**src/rtl/pipeline_pkg.sv**
```systemverilog
// Shared pipeline definitions: datapath widths, memory-stage FSM states and
// the writeback bundle also consumed by the writeback stage.
package pipeline_pkg;

  localparam int DATA_W     = 24;
  localparam int REG_ADDR_W = 4;

  typedef enum logic [0:0] {
    IDLE = 1'b0,
    WAIT = 1'b1
  } mem_state_t;

  typedef struct packed {
    logic                  regWe;
    logic [REG_ADDR_W-1:0] regToWrite;
    logic [DATA_W-1:0]     wbData;
  } wb_bundle_t;

  // All-zero bundle: a writeback bubble that writes nothing.
  localparam wb_bundle_t WB_BUBBLE = '0;

endpackage

```
**src/rtl/memory_stage_if.sv**
```systemverilog
// Data-memory bus between the memory stage (master) and the memory (slave).
//
// Handshake: the master raises memReq with memWrite/memAddr/memWdata valid and
// holds all of them stable until it samples memAck=1 on a rising edge; that
// edge completes the access (memRdata is valid in the same cycle as memAck for
// loads). memAck while memReq=0 carries no meaning and is ignored. A reset may
// drop memReq without an ack, which aborts the access.
interface memory_stage_if #(
  parameter int DATA_W = pipeline_pkg::DATA_W
) ();

  logic              memReq;
  logic              memWrite;
  logic [DATA_W-1:0] memAddr;
  logic [DATA_W-1:0] memWdata;
  logic [DATA_W-1:0] memRdata;
  logic              memAck;

  modport master (
    output memReq, memWrite, memAddr, memWdata,
    input  memRdata, memAck
  );

  modport slave (
    input  memReq, memWrite, memAddr, memWdata,
    output memRdata, memAck
  );

endinterface

```
**src/rtl/mem_wb_reg.sv**
```systemverilog
// Memory/writeback pipeline register. A bubble request loads an all-zero
// bundle so a stalled or failed access never reaches the register file.
module mem_wb_reg
  import pipeline_pkg::*;
(
  input  logic       clk,
  input  logic       reset,
  input  logic       bubble_i,
  input  wb_bundle_t d_i,
  output wb_bundle_t q_o
);

  wb_bundle_t q_q;

  // Register the writeback bundle every edge; bubble or reset forces zeros.
  always_ff @(posedge clk) begin
    if (reset || bubble_i) begin
      q_q <= WB_BUBBLE;
    end else begin
      q_q <= d_i;
    end
  end

  assign q_o = q_q;

endmodule

```
**src/rtl/memory_stage.sv**
```systemverilog
// Fourth pipeline stage: performs the data-memory access for loads/stores over
// a req/ack bus, stalls upstream until the access completes, and registers the
// writeback bundle for the decode-stage register file.
// Optional feature macro: MEM_STAGE_TIMEOUT_EN (bus-timeout counter, sticky
// memFault). Without it WAIT lasts until memAck and memFault is tied 0.
module memory_stage #(
  parameter int DATA_W         = pipeline_pkg::DATA_W,
  parameter int REG_ADDR_W     = pipeline_pkg::REG_ADDR_W,
  parameter int TIMEOUT_CYCLES = 15
) (
  input  logic                    clk,
  input  logic                    reset,
  input  logic                    memWeIn,
  input  logic                    regWeIn,
  input  logic                    writeRegFromAluIn,
  input  logic [REG_ADDR_W-1:0]   regToWriteIn,
  input  logic [DATA_W-1:0]       dataToWriteIn,
  input  logic [DATA_W-1:0]       resultIn,
  memory_stage_if.master          mem,
  output logic                    stall,
  output logic                    regWeOut,
  output logic [REG_ADDR_W-1:0]   regToWriteOut,
  output logic [DATA_W-1:0]       wbData,
  output logic                    memFault,
  output pipeline_pkg::mem_state_t state_dbg_o
);

  pipeline_pkg::mem_state_t state_q, state_d;
  pipeline_pkg::wb_bundle_t wb_d, wb_q;

  logic is_store;
  logic is_load;
  logic mem_op;
  logic timeout_hit;
  logic bubble;

  // Classify the instruction presented by execute.
  assign is_store = memWeIn;
  assign is_load  = regWeIn & ~writeRegFromAluIn & ~memWeIn;
  assign mem_op   = is_store | is_load;

`ifdef MEM_STAGE_TIMEOUT_EN
  localparam int CNT_W = $clog2(TIMEOUT_CYCLES + 1);

  logic [CNT_W-1:0] wait_cnt_q, wait_cnt_d;
  logic             fault_q, fault_d;

  // Expiry only without an ack in the same cycle: a late ack still wins.
  assign timeout_hit = (state_q == pipeline_pkg::WAIT) && !mem.memAck &&
                       (wait_cnt_q == CNT_W'(TIMEOUT_CYCLES));

  // Counter held at zero outside WAIT so it starts from 0 on entry; saturates.
  always_comb begin
    wait_cnt_d = wait_cnt_q;
    fault_d    = fault_q | timeout_hit;
    if (state_q == pipeline_pkg::IDLE) begin
      wait_cnt_d = '0;
    end else if (wait_cnt_q != CNT_W'(TIMEOUT_CYCLES)) begin
      wait_cnt_d = wait_cnt_q + 1'b1;
    end
  end

  // Wait counter and sticky fault flag; only reset clears the fault.
  always_ff @(posedge clk) begin
    if (reset) begin
      wait_cnt_q <= '0;
      fault_q    <= 1'b0;
    end else begin
      wait_cnt_q <= wait_cnt_d;
      fault_q    <= fault_d;
    end
  end

  assign memFault = fault_q;
`else
  assign timeout_hit = 1'b0;
  assign memFault    = 1'b0;
`endif

  // FSM state register.
  always_ff @(posedge clk) begin
    if (reset) begin
      state_q <= pipeline_pkg::IDLE;
    end else begin
      state_q <= state_d;
    end
  end

  // FSM next state: enter WAIT only when an access does not finish at once.
  always_comb begin
    state_d = state_q;
    case (state_q)
      pipeline_pkg::IDLE: if (mem_op && !mem.memAck) state_d = pipeline_pkg::WAIT;
      pipeline_pkg::WAIT: if (mem.memAck || timeout_hit) state_d = pipeline_pkg::IDLE;
      default:            state_d = pipeline_pkg::IDLE;
    endcase
  end

  // FSM outputs: request and stall, both forced low during reset.
  always_comb begin
    mem.memReq = 1'b0;
    stall      = 1'b0;
    if (!reset) begin
      case (state_q)
        pipeline_pkg::IDLE: begin
          mem.memReq = mem_op;
          stall      = mem_op & ~mem.memAck;
        end
        pipeline_pkg::WAIT: begin
          mem.memReq = 1'b1;
          stall      = ~mem.memAck & ~timeout_hit;
        end
        default: begin
          mem.memReq = 1'b0;
          stall      = 1'b0;
        end
      endcase
    end
  end

  // Bus fields follow the held upstream inputs; meaningful only with memReq.
  assign mem.memWrite = is_store;
  assign mem.memAddr  = resultIn;
  assign mem.memWdata = dataToWriteIn;

  // Writeback candidate: load data only for a load, ALU result otherwise.
  always_comb begin
    wb_d            = pipeline_pkg::WB_BUBBLE;
    wb_d.regWe      = regWeIn;
    wb_d.regToWrite = regToWriteIn;
    wb_d.wbData     = is_load ? mem.memRdata : resultIn;
  end

  // A stalled cycle or a timed-out access must not write back.
  assign bubble = stall | timeout_hit;

  mem_wb_reg u_mem_wb_reg (
    .clk      (clk),
    .reset    (reset),
    .bubble_i (bubble),
    .d_i      (wb_d),
    .q_o      (wb_q)
  );

  assign regWeOut      = wb_q.regWe;
  assign regToWriteOut = wb_q.regToWrite;
  assign wbData        = wb_q.wbData;
  assign state_dbg_o   = state_q;

endmodule

```
**src/flat_wrapper.sv**
```systemverilog
// flat-port wrapper written by rule: the top's interface ports become plain ports
module memory_stage_flat 
#(
  parameter int DATA_W         = pipeline_pkg::DATA_W,
  parameter int REG_ADDR_W     = pipeline_pkg::REG_ADDR_W,
  parameter int TIMEOUT_CYCLES = 15
)
  (clk, reset, memWeIn, regWeIn, writeRegFromAluIn, regToWriteIn, dataToWriteIn, resultIn, stall, regWeOut, regToWriteOut, wbData, memFault, state_dbg_o, mem_memReq, mem_memWrite, mem_memAddr, mem_memWdata, mem_memRdata, mem_memAck);
  memory_stage_if #(.DATA_W(DATA_W)) mem_i ();
  input  logic clk;
  input  logic reset;
  input  logic memWeIn;
  input  logic regWeIn;
  input  logic writeRegFromAluIn;
  input  logic [REG_ADDR_W-1:0] regToWriteIn;
  input  logic [DATA_W-1:0] dataToWriteIn;
  input  logic [DATA_W-1:0] resultIn;
  output logic stall;
  output logic regWeOut;
  output logic [REG_ADDR_W-1:0] regToWriteOut;
  output logic [DATA_W-1:0] wbData;
  output logic memFault;
  output pipeline_pkg::mem_state_t state_dbg_o;
  output wire logic [$bits(mem_i.memReq)-1:0] mem_memReq;
  output wire logic [$bits(mem_i.memWrite)-1:0] mem_memWrite;
  output wire logic [$bits(mem_i.memAddr)-1:0] mem_memAddr;
  output wire logic [$bits(mem_i.memWdata)-1:0] mem_memWdata;
  input wire logic [$bits(mem_i.memRdata)-1:0] mem_memRdata;
  input wire logic [$bits(mem_i.memAck)-1:0] mem_memAck;
  assign mem_memReq = mem_i.memReq;
  assign mem_memWrite = mem_i.memWrite;
  assign mem_memAddr = mem_i.memAddr;
  assign mem_memWdata = mem_i.memWdata;
  assign mem_i.memRdata = mem_memRdata;
  assign mem_i.memAck = mem_memAck;
  memory_stage #(.DATA_W(DATA_W), .REG_ADDR_W(REG_ADDR_W), .TIMEOUT_CYCLES(TIMEOUT_CYCLES)) u_core (.clk(clk), .reset(reset), .memWeIn(memWeIn), .regWeIn(regWeIn), .writeRegFromAluIn(writeRegFromAluIn), .regToWriteIn(regToWriteIn), .dataToWriteIn(dataToWriteIn), .resultIn(resultIn), .mem(mem_i), .stall(stall), .regWeOut(regWeOut), .regToWriteOut(regToWriteOut), .wbData(wbData), .memFault(memFault), .state_dbg_o(state_dbg_o));
endmodule
```
**config.mk**
```make
export PLATFORM = asap7
export DESIGN_NAME = memory_stage_flat
export DESIGN_NICKNAME = d
export VERILOG_FILES = /design/src/rtl/pipeline_pkg.sv /design/src/rtl/memory_stage_if.sv /design/src/rtl/mem_wb_reg.sv /design/src/rtl/memory_stage.sv /design/src/flat_wrapper.sv
export SDC_FILE = /design/constraint.sdc
export NUM_CORES = 1
export LEC_CHECK = 0
export BUFFER_PORTS_ARGS = -buffer_cell BUFx4_ASAP7_75t_R
export CORE_ASPECT_RATIO = 1.75
export CORE_MARGIN = 1
export CORE_UTILIZATION = 35
export CORNER = TC
export DETAILED_ROUTE_END_ITERATION = 16
export HOLD_SLACK_MARGIN = 5.0
export PLACE_DENSITY_LB_ADDON = 0.05
export SLEW_MARGIN = 10
export SYNTH_ARGS = -nofsm -noshare
export SYNTH_HDL_FRONTEND = slang
export SYNTH_HIERARCHICAL = 1
export SYNTH_MINIMUM_KEEP_SIZE = 0
export SYNTH_SLANG_ARGS = --single-unit
```
**constraint.sdc**
```tcl
# times in ps, capacitances in fF
create_clock -name clk -period 375 [get_ports clk]
set_input_delay 75 -clock clk [delete_from_list [all_inputs] [get_ports clk]]
set_output_delay 75 -clock clk [all_outputs]
set_load 5 [all_outputs]
```
# After elaboration in Yosys (flattened, before gate mapping)
# Index checks and enable logic that the tools add are counted.
[totals] ff_bits=30 input_bits=82
[op_classes] muxes=8 bitwise_logic=8 reduce_logical=3
[op_table] cell="$mux W24" n=1
[op_table] cell="$pmux W1 S2" n=3
[op_table] cell="$mux W1" n=4
[op_table] cell="$not A1 Y1" n=4
[op_table] cell="$and A1 B1 Y1" n=3
[op_table] cell="$logic_and A1 B1 Y1" n=1
[op_table] cell="$logic_not A1 Y1" n=1
[op_table] cell="$logic_or A1 B1 Y1" n=1
[op_table] cell="$or A1 B1 Y1" n=1

# Logic depth before layout (Yosys ltp)
# Gate-level depths: netlist of run 1.
[logic_depth] word_depth=8 depth_mapped=7

# Cells and area by module
# The synthesis of run 1 kept the hierarchy.
[by_module_without_submodules] module="mem_wb_reg" n_inst=1 cells_each=91 area_per_inst_um2=13.486
[by_module_without_submodules] module="memory_stage" n_inst=1 cells_each=117 area_per_inst_um2=10.396

# Worst setup path after synthesis of run 1
# Ideal clock, no wire load.
[synth_timing] path_kind="input-to-reg" startpoint="input memWeIn" endpoint="register u_core.u_mem_wb_reg.q_q (netlist bit u_core/u_mem_wb_reg/q_o[20])" arrival_time_ps=251.3 required_time_ps=370.0 path_slack_ps=118.6 path_stages=7 n_path_buf=2 cell_sequence="INVx2 > OA211x2 > NOR3x1 > NOR2x2 > BUFx6f > BUFx12f > AND2x4"
[synth_via] elab_chain_len=7 elab_cells_between_ends=8 classes_between="mux (3); bitwise (4); reduce/logical (1)"
[synth_lines] element="start: declaration" line="flat_wrapper.sv:12" rtl="input logic memWeIn;"
[synth_lines] element="$not A1 Y1" line="memory_stage.sv:39" rtl="assign is_load = regWeIn & ~writeRegFromAluIn & ~memWeIn;"
[synth_lines] element="$and A1 B1 Y1" line="memory_stage.sv:39"
[synth_lines] element="$or A1 B1 Y1 *" line="memory_stage.sv:40" rtl="assign mem_op = is_store | is_load;"
[synth_lines] element="$and A1 B1 Y1 *" line="memory_stage.sv:107" rtl="stall = mem_op & ~mem.memAck;"
[synth_lines] element="$pmux W1 S2 *" line="memory_stage.sv:104" rtl="case (state_q)"
[synth_lines] element="$mux W1 *" line="memory_stage.sv:103" rtl="if (!reset) begin"
[synth_lines] element="named net stall" line="flat_wrapper.sv:18" rtl="output logic stall;"
[synth_lines] element="$logic_or A1 B1 Y1 *" line="mem_wb_reg.sv:17" rtl="if (reset || bubble_i) begin"
[synth_lines] element="end signal: assignment" line="mem_wb_reg.sv:20" rtl="q_q <= d_i;"
[synth_lines] element="end: declaration" line="mem_wb_reg.sv:13" rtl="wb_bundle_t q_q;"
# Mark *: on every way through the listed nets, which the timed path passes. The rest lies on a longest branch.
# A chain may end at the register's enable or synchronous reset.

# Worst setup path in the final report of run 1
[layout_timing] startpoint="input regWeIn" endpoint="output stall"
[layout_via] elab_chain_len=6
[layout_lines] element="start: declaration" line="flat_wrapper.sv:13" rtl="input logic regWeIn;"
[layout_lines] element="$and A1 B1 Y1 (2 in series)" line="memory_stage.sv:39"
[layout_lines] element="$or A1 B1 Y1" line="memory_stage.sv:40"
[layout_lines] element="$and A1 B1 Y1" line="memory_stage.sv:107"
[layout_lines] element="$pmux W1 S2" line="memory_stage.sv:104"
[layout_lines] element="$mux W1" line="memory_stage.sv:103"
[layout_lines] element="end: declaration" line="flat_wrapper.sv:18"
# No other way between the ends.

==> results of run 1 <==
## per-stage QoR
stage | worst slack (ps) | util, % | hold WS, ps
floorplan | 119 | - | 71.9
global placement | 62.4 | 49.3 | 85.4
detailed placement | 61.2 | 49.3 | 84.6
CTS | 69.5 | 50.7 | 37.0
global route | 66.4 | 50.7 | 36.0
finish | 71.7 | 50.7 | 37.9
## worst max path at each step
stage | to | cells after the start
CTS | stall | 5
finish | stall | 5
global placement | u_core/u_mem_wb_reg/q_o[8]$_SDFF_PP0_ | 6
detailed placement | u_core/u_mem_wb_reg/q_o[7]$_SDFF_PP0_ | 6
floorplan | u_core/u_mem_wb_reg/q_o[20]$_SDFF_PP0_ | 7
global route | stall | 5
## kinds of logic after synthesis
kind of cell	Yosys count	synth area share (%)
flops	30	36.6
simple gates	58	26.1
other cells	1	0.183
compound gates	25	10.5
buf+inv	94	26.6
## layout make-up
cell class	count	area, sq um
clock buffer	8	0.904
fill	382	33.1
inverter	33	1.49
multi-input combinational	83	8.73
sequential	30	8.75
tap	80	2.33
tie	1	0.0437
timing repair buffer	115	11.7
## state kept, by name (all words and copies together), names as in the netlist
signal and cells:
u_core/u_mem_wb_reg/q_o 29, u_core/state_dbg_o 1
## worst max-delay path, stage by stage
cell	delay, ps
BUFx4	37
INVx2	15
OA211x2	35
NOR3x1	25
BUFx4	38
## cells in the final DEF (no fill, tap or decap), drive strengths merged
cell | Yosys | routed
BUF | 61 | 123
INV | 33 | 33
DFFHQN | 30 | 30
AND2 | 29 | 29
AND4 | 24 | 24
AO21 | 24 | 24
NOR3 | 2 | 2
NOR2 | 2 | 2
OR3 | 1 | 1
OA211 | 1 | 1
TIELO | 1 | 1
## cells in the mapped netlist
master,instances,share of area [%]
BUFx2,56,17
DFFHQNx1,30,37
INVx1,30,5.5
AND4x1,24,10
AO21x2,20,8.5
AND2x2,19,7.0
AND2x4,10,6.1
AO21x1,4,1.5
BUFx6f,3,1.8
INVx2,3,0.73
NOR3x1,2,1.3
BUFx12f,1,1.1
BUFx3,1,0.37
NOR2x1,1,0.37
NOR2x2,1,0.61
OA211x2,1,0.49
OR3x2,1,0.43
TIELOx1,1,0.18
## layer usage
metal  track usage, %  up-vias  routed length [um]
M1                  -      726                   -
M2               10.4      800                 161
M3               12.3      136                 235
M4               3.45      101                  65
M5               5.98       30                  97
M6               1.83        0                  12
M7                  0        -                   0
## power by group
part	leakage, nW	internal [W]	switching [W]	total, W
registers	6.79	0.000101	0.00000166	0.000102
clock network	1.11	0.0000426	0.0000320	0.0000746
logic	24.5	0.0000438	0.0000386	0.0000824
total	32.4	0.000187	0.0000723	0.000259
==> flow_summary.toml, run 1 <==
[floorplanning]
initial_utilization_pct = 35.6
rows = 40
dieArea_sq_um = 107
die_h_um = 12.9
coreArea_sq_um = 67.1
die_w_um = 8.24
boundaryPins = 164

[yosys]
ys_seq_area_share_pct = 36.6
syn-cell-area_sq_um = 23.9
synth_cell_type_count = 18
syn_nets = 290
synth_area_per_cell_sq_um = 0.115
synth-seq-cells = 30
syn_inst = 208
yosys_warnings = 34

[timing]
totalNegativeSetupSlack_ps = 0
finClkSkew_ps = 2.60
rsz0062_at_grt = "false"
tightest_slew_ps = 116
period_minus_slack_ps = 303
max_slew_margin_pct = 63.8
fmax_ghz = 3.30
setup-violations-final = 0
drv_slew = 0
finalHoldViolCount = 0
finalCritPeriodShare_pct = 80.9

[place]
placedCellCount = 342
place_congestion = 0.537
placed_cell_area_sq_um = 33.1
dp_hpwl_um = 461
port_buffers = 114

[layout]
final_cells = 350
layout-drive-gt1-share_pct = 65.9
layout.nets = 351
postLayoutCellArea_sq_um = 34.0
num_antenna_cells = 0
syn2layout_area_growth_pct = 42.2

[setup_path]
required_ps = 300
r2r-start = "u_core/state_dbg_o$_SDFF_PP0_"
critPathKind = "primary input to primary output"
cp-end-kind = "primary output"
r2r_cells = 4
worstSetupStartpointType = "primary input"
r2r-end = "u_core/u_mem_wb_reg/q_o[13]$_SDFF_PP0_"
critPathMaxFanout = 26
reg2reg_slack_ps = 143
cp.arrival_ps = 228
startpoint = "regWeIn"

[detailed_routing]
drc = 0
first_iter_violations = 2
routed_via_density = 5.12
dr.pass1.iters = 2
drt-total-wl_um = 573
postRouteAntennaNets = 0
vias = 1793
post_drt_wl_per_cell_um = 1.64

[clock_network]
clock_sinks = 30
root_buffer = "BUFx4"
clock_path_buffers = 2
cts_resized = 0
cts_max_level = 2
clk_latency_ps = 53
post-cts-setup-buffer-count = 0
cts_tree = "built"
numCtsBuffers = 5
clk_pin_slew_ps = 19
hold_buffers = 0

[grt]
grt_max_degree = 30
grt_pass1_vias = 1895
grt_usage_pct = 6.63
grt_first_pass_wirelength_um = 863
grt_overflow = 0

[pwr]
finalPower_w = 0.000259
vdd_drop_max_uv = 1730
powerDensity_nw_per_um2 = 7630
leakagePower_nw = 32.4

[hold_path]
hp-class = "primary input to register"
hold_depth = 2
hold_start = "mem_memAck"
holdPathEnd = "u_core/state_dbg_o$_SDFF_PP0_"

[outcome]
outcome = "complete, no violations"

[flow_run]
drv_cap = 0
Note: power is estimated with default switching activity, not from simulation.
==> run 2: changes to the inputs <==
==> constraint.sdc (replaced) <==
# times in ps, capacitances in fF
create_clock -name clk -period 280 [get_ports clk]
set_input_delay 56 -clock clk [delete_from_list [all_inputs] [get_ports clk]]
set_output_delay 56 -clock clk [all_outputs]
set_load 5 [all_outputs]
==> run 2 against run 1 <==
Against the previous run: final cell count rose by 1.1%; wire length grew 1.2%; final area increased by 1.4%; global-route usage is 0.18 points higher; via count is 1.5% higher; sequential power rose by 34%; highest routed layer unchanged.
==> flow_summary.toml, run 2 (synthesis results as in run 1) <==
[outcome]
outcome = "complete, no violations"

[pwr]
p_sw_w = 0.0000963
switching_share_pct = 27.6
leakagePower_nw = 33.0
vdd_drop_max_uv = 2870
power_frac_comb_pct = 32.4
p_clk_share_pct = 28.3
powerDensity_nw_per_um2 = 10100
sequentialPowerShare_pct = 39.3
internal-power_w = 0.000252

[grt]
grt_max_degree = 26
grt_overflow = 0
grt_usage_pct = 6.81
grt_pass1_vias = 1948
grt_first_pass_wirelength_um = 887

[setup_path]
critPathKind = "register to primary output"
cp.arrival_ps = 214
cp-end-kind = "primary output"
worstSetupStartpointType = "register"
required_ps = 224
critPathMaxFanout = 3

[layout]
num_antenna_cells = 0
syn2layout_area_growth_pct = 44.2
layout.nets = 355
postLayoutCellArea_sq_um = 34.4
largest_register_ffs = 29
multi_input_area_sq_um = 8.73
layout-drive-gt1-share_pct = 66.4
final_cell_mix = "BUFx4, INVx1, DFFHQNx1, AND4x1, AO21x2"
seqCellArea_sq_um = 8.75
final_common_cell = "BUFx4"
nFillCells = 362

[clock_network]
cts_resized = 0
clk_pin_slew_ps = 18
cts_tree = "built"
clock_path_buffers = 2
clk_latency_ps = 52
root_buffer = "BUFx4"
cts_max_level = 2
numCtsBuffers = 5
clock_sinks = 30

[detailed_routing]
drc = 0
postRouteAntennaNets = 0
vias = 1820
first_iter_violations = 9
dr.pass1.iters = 2
routed_via_density = 5.14
post_drt_wl_per_cell_um = 1.64
drt-total-wl_um = 580

[timing]
setup-violations-final = 0
rsz0062_at_grt = "false"
fmax_ghz = 3.70
finalCritPeriodShare_pct = 96.5
drv_slew = 0
totalNegativeSetupSlack_ps = 0
max_slew_margin_pct = 72.3
finalHoldViolCount = 0
finClkSkew_ps = 1.80
tightest_slew_ps = 88.6
period_minus_slack_ps = 270

[place]
placed_cell_area_sq_um = 33.4
place_congestion = 0.536
dp_hpwl_um = 473
port_buffers = 114

[floorplanning]
die_w_um = 8.24
coreArea_sq_um = 67.1
initial_utilization_pct = 35.6
die_h_um = 12.9
rows = 40
boundaryPins = 164
dieArea_sq_um = 107

[hold_path]
hp-class = "primary input to register"

[flow_run]
drv_cap = 0
-- run 2: changes by cell type in the layout (fill, tap and decap cells not counted) --
cell,previous run,this run
BUFx3,1,3
BUFx6f,0,2
-- run 2: worst paths after layout --
kind                                      start                                endpoint  slack (ps)  cells after the start
setup / recovery  u_core/state_dbg_o$_SDFF_PP0_                                   stall          10                      3
hold / removal                       mem_memAck           u_core/state_dbg_o$_SDFF_PP0_          20                      2
setup reg to reg  u_core/state_dbg_o$_SDFF_PP0_  u_core/u_mem_wb_reg/q_o[13]$_SDFF_PP0_          69                      5
hold reg to reg   u_core/state_dbg_o$_SDFF_PP0_           u_core/state_dbg_o$_SDFF_PP0_         101                      3
-- run 2: per-stage QoR --
stage          hold WS, ps  power [W]  setup slack (ps)  cells  utilization [%]
2_1_floorplan         52.9   0.000226              42.6    208                -
3_3_place_gp          78.4   0.000255              32.7    345             49.9
3_5_place_dp          78.5   0.000255              30.5    345             49.9
4_1_cts               19.4   0.000352              4.61    353             51.2
5_1_grt               19.2   0.000359              1.10    354             51.3
6_report              20.3   0.000349              9.75    354             51.3
-- run 2: repair_timing --
action,in CTS,in global routing
hold buffers,0,0
setup buffers,0,1
setup endpoints to repair,0,1
-- run 2: power groups by stage --
stage          sequential, W  combinational, W  clock [W]
6_report            0.000137          0.000113  0.0000987
5_1_grt             0.000137          0.000117   0.000104
4_1_cts             0.000137          0.000114   0.000102
3_5_place_dp        0.000142          0.000113          0
3_3_place_gp        0.000142          0.000113          0
2_1_floorplan       0.000141         0.0000848          0
-- run 2: per-layer routing --
layer | up-vias | global-route usage, % | routed length, um | share of wire (%)
M7 | - | 0 | 0 | 0
M6 | 0 | 1.83 | 12 | 2.1
M5 | 30 | 5.82 | 92 | 16
M4 | 99 | 3.14 | 61 | 11
M3 | 139 | 12.8 | 245 | 42
M2 | 818 | 11.1 | 168 | 29
M1 | 734 | - | - | -
-- run 2: area by class of cell --
| class | count | share of cell area (%) |
|---|---|---|
| clock buffers | 8 | 2.62 |
| inverters | 33 | 4.32 |
| multi-input cells | 83 | 25.4 |
| flip-flops and latches | 30 | 25.4 |
| well taps | 80 | 6.77 |
| tie cells | 1 | 0.127 |
| repair buffers | 119 | 35.4 |
-- run 2: critical path, stage by stage, from the launching register on --
cell and delay [ps]:
DFFHQNx1 54, OA211x2 46, NOR3x1 24, BUFx4 36
==> run 3: changes to the inputs <==
--- a/config.mk
+++ b/config.mk
@@ -10,6 +10,7 @@
 export CORE_MARGIN = 1
 export CORE_UTILIZATION = 35
 export CORNER = TC
+export CTS_BUF_LIST = BUFx2_ASAP7_75t_R
 export DETAILED_ROUTE_END_ITERATION = 16
 export HOLD_SLACK_MARGIN = 5.0
 export PLACE_DENSITY_LB_ADDON = 0.05
==> run 3 against run 2 <==
Against the previous run: final cell count did not move; maximum frequency rose by 0.61%; clock skew rose by 0.86 ps; sequential cell count did not move; final area fell by 1.0%; sequential power barely moved; first-iteration DRC count rose by 11%; global-route usage did not move; sequential share of layout area rose by 0.26 points; non-clock buffer count did not move; utilization fell by 0.52 points; critical endpoint unchanged; largest power group unchanged.
==> flow_summary.toml, run 3 (synthesis results as in run 1) <==
[outcome]
outcome = "complete, no violations"

[setup_path]
worstSetupStartpointType = "register"
startpoint = "u_core/state_dbg_o$_SDFF_PP0_"
required_ps = 224
cp.arrival_ps = 213
critPathKind = "register to primary output"
r2r-start = "u_core/state_dbg_o$_SDFF_PP0_"
critPathMaxFanout = 3
worstSetupEndpoint = "stall"
r2r_cells = 5
r2r-end = "u_core/u_mem_wb_reg/q_o[13]$_SDFF_PP0_"
reg2reg_slack_ps = 67
cp-end-kind = "primary output"

[place]
place_congestion = 0.536
pre_cts_ws_ps = 30.5
port_buffers = 114
dp_hpwl_um = 473

[floorplanning]
die_w_um = 8.24
dieArea_sq_um = 107
coreArea_sq_um = 67.1
boundaryPins = 164
rows = 40
initial_utilization_pct = 35.6
die_h_um = 12.9

[timing]
totalNegativeSetupSlack_ps = 0
finalHoldWorstSlack_ps = 21.9
fmax_ghz = 3.72
finClkSkew_ps = 2.67
period_minus_slack_ps = 269
fin_ws_ps = 11.4
tightest_slew_ps = 88.3
finalCritPeriodShare_pct = 95.9
finalHoldViolCount = 0
setup-violations-final = 0
drv_slew = 0
max_slew_margin_pct = 72.4
rsz0062_at_grt = "false"

[grt]
grt_first_pass_wirelength_um = 888
grt_pass1_vias = 1943
grt_max_degree = 26
grt_overflow = 0
grt_usage_pct = 6.81

[clock_network]
numCtsBuffers = 5
root_buffer = "BUFx2"
cts_resized = 0
clk_latency_ps = 48
clk_pin_slew_ps = 26
clock_sinks = 30
cts_tree = "built"
clock_path_buffers = 2
cts_max_level = 2

[detailed_routing]
drc = 0
wl_m2_um = 170
vias = 1819
dr.pass1.iters = 2
m4_length_um = 61
drt-total-wl_um = 581
wl_m3_um = 245
routed_via_density = 5.14
first_iter_violations = 10
post_drt_wl_per_cell_um = 1.64
postRouteAntennaNets = 0

[layout]
nFillCells = 367
seqCellArea_sq_um = 8.75
final_cell_mix = "BUFx4, INVx1, DFFHQNx1, AND4x1, AO21x2"
num_antenna_cells = 0
multi_input_area_sq_um = 8.73
syn2layout_area_growth_pct = 42.7
layout.nets = 355
largest_register_ffs = 29
final_common_cell = "BUFx4"
layout-drive-gt1-share_pct = 66.4

[pwr]
vdd_drop_max_uv = 2030
p_sw_w = 0.0000965
p_clk_share_pct = 20.8
power_frac_comb_pct = 35.8
sequentialPowerShare_pct = 43.4
leakagePower_nw = 32.4
switching_share_pct = 30.7
powerDensity_nw_per_um2 = 9230
internal-power_w = 0.000218

[hold_path]
hold_depth = 2
hp-class = "primary input to register"

[flow_run]
drv_cap = 0
-- run 3: changes by cell type in the layout (fill, tap and decap cells not counted), sizes merged --
cell | before | now
INV | 33 | 35
BUF | 127 | 125
-- run 3: worst min path at each step --
stage	startpoint	endpoint	slack [ps]
3_3_place_gp	mem_memAck	u_core/state_dbg_o$_SDFF_PP0_	78
6_report	mem_memAck	u_core/state_dbg_o$_SDFF_PP0_	22
2_1_floorplan	mem_memAck	u_core/state_dbg_o$_SDFF_PP0_	53
3_5_place_dp	mem_memAck	u_core/state_dbg_o$_SDFF_PP0_	78
5_1_grt	mem_memAck	u_core/state_dbg_o$_SDFF_PP0_	20
4_1_cts	mem_memAck	u_core/state_dbg_o$_SDFF_PP0_	21
-- run 3: power by group through the flow --
stage,logic [W],registers [W],clock network (W)
global route,0.000117,0.000137,0.0000710
floorplan,0.0000848,0.000141,0
finish,0.000113,0.000137,0.0000654
CTS,0.000114,0.000137,0.0000678
global placement,0.000113,0.000142,0
detailed placement,0.000113,0.000142,0
-- run 3: per-layer routing --
layer | global-route usage [%] | up-vias | part of all wire, %
M6 | 1.83 | 0 | 2.1
M3 | 12.7 | 139 | 42
M1 | - | 734 | -
M7 | 0 | - | 0
M5 | 5.82 | 30 | 16
M2 | 11.2 | 816 | 29
M4 | 3.14 | 100 | 10
-- run 3: stage by stage --
| stage | cell area [sq um] | total power (W) | std cells | util (%) |
|---|---|---|---|---|
| 2_1_floorplan | 23.9 | 0.000226 | 208 | - |
| 3_3_place_gp | 33.4 | 0.000255 | 345 | 49.9 |
| 3_5_place_dp | 33.4 | 0.000255 | 345 | 49.9 |
| 4_1_cts | 34.0 | 0.000318 | 353 | 50.7 |
| 5_1_grt | 34.1 | 0.000325 | 354 | 50.8 |
| 6_report | 34.1 | 0.000315 | 354 | 50.8 |
-- run 3: timing repair --
item	CTS	global route
hold buffers	0	0
setup endpoints to repair	0	1
setup buffers	0	1
-- run 3: area by class of cell --
class                   count  share of cell area, %
well taps                  80                   6.84
flip-flops and latches     30                   25.7
inverters                  33                   4.36
clock inverters             2                  0.342
multi-input cells          83                   25.6
clock buffers               6                   1.28
repair buffers            119                   35.8
tie cells                   1                  0.128
-- run 3: critical path: stages, from the launching register on --
cell and delay, ps:
DFFHQNx1 57, OA211x2 46, NOR3x1 24, BUFx4 36
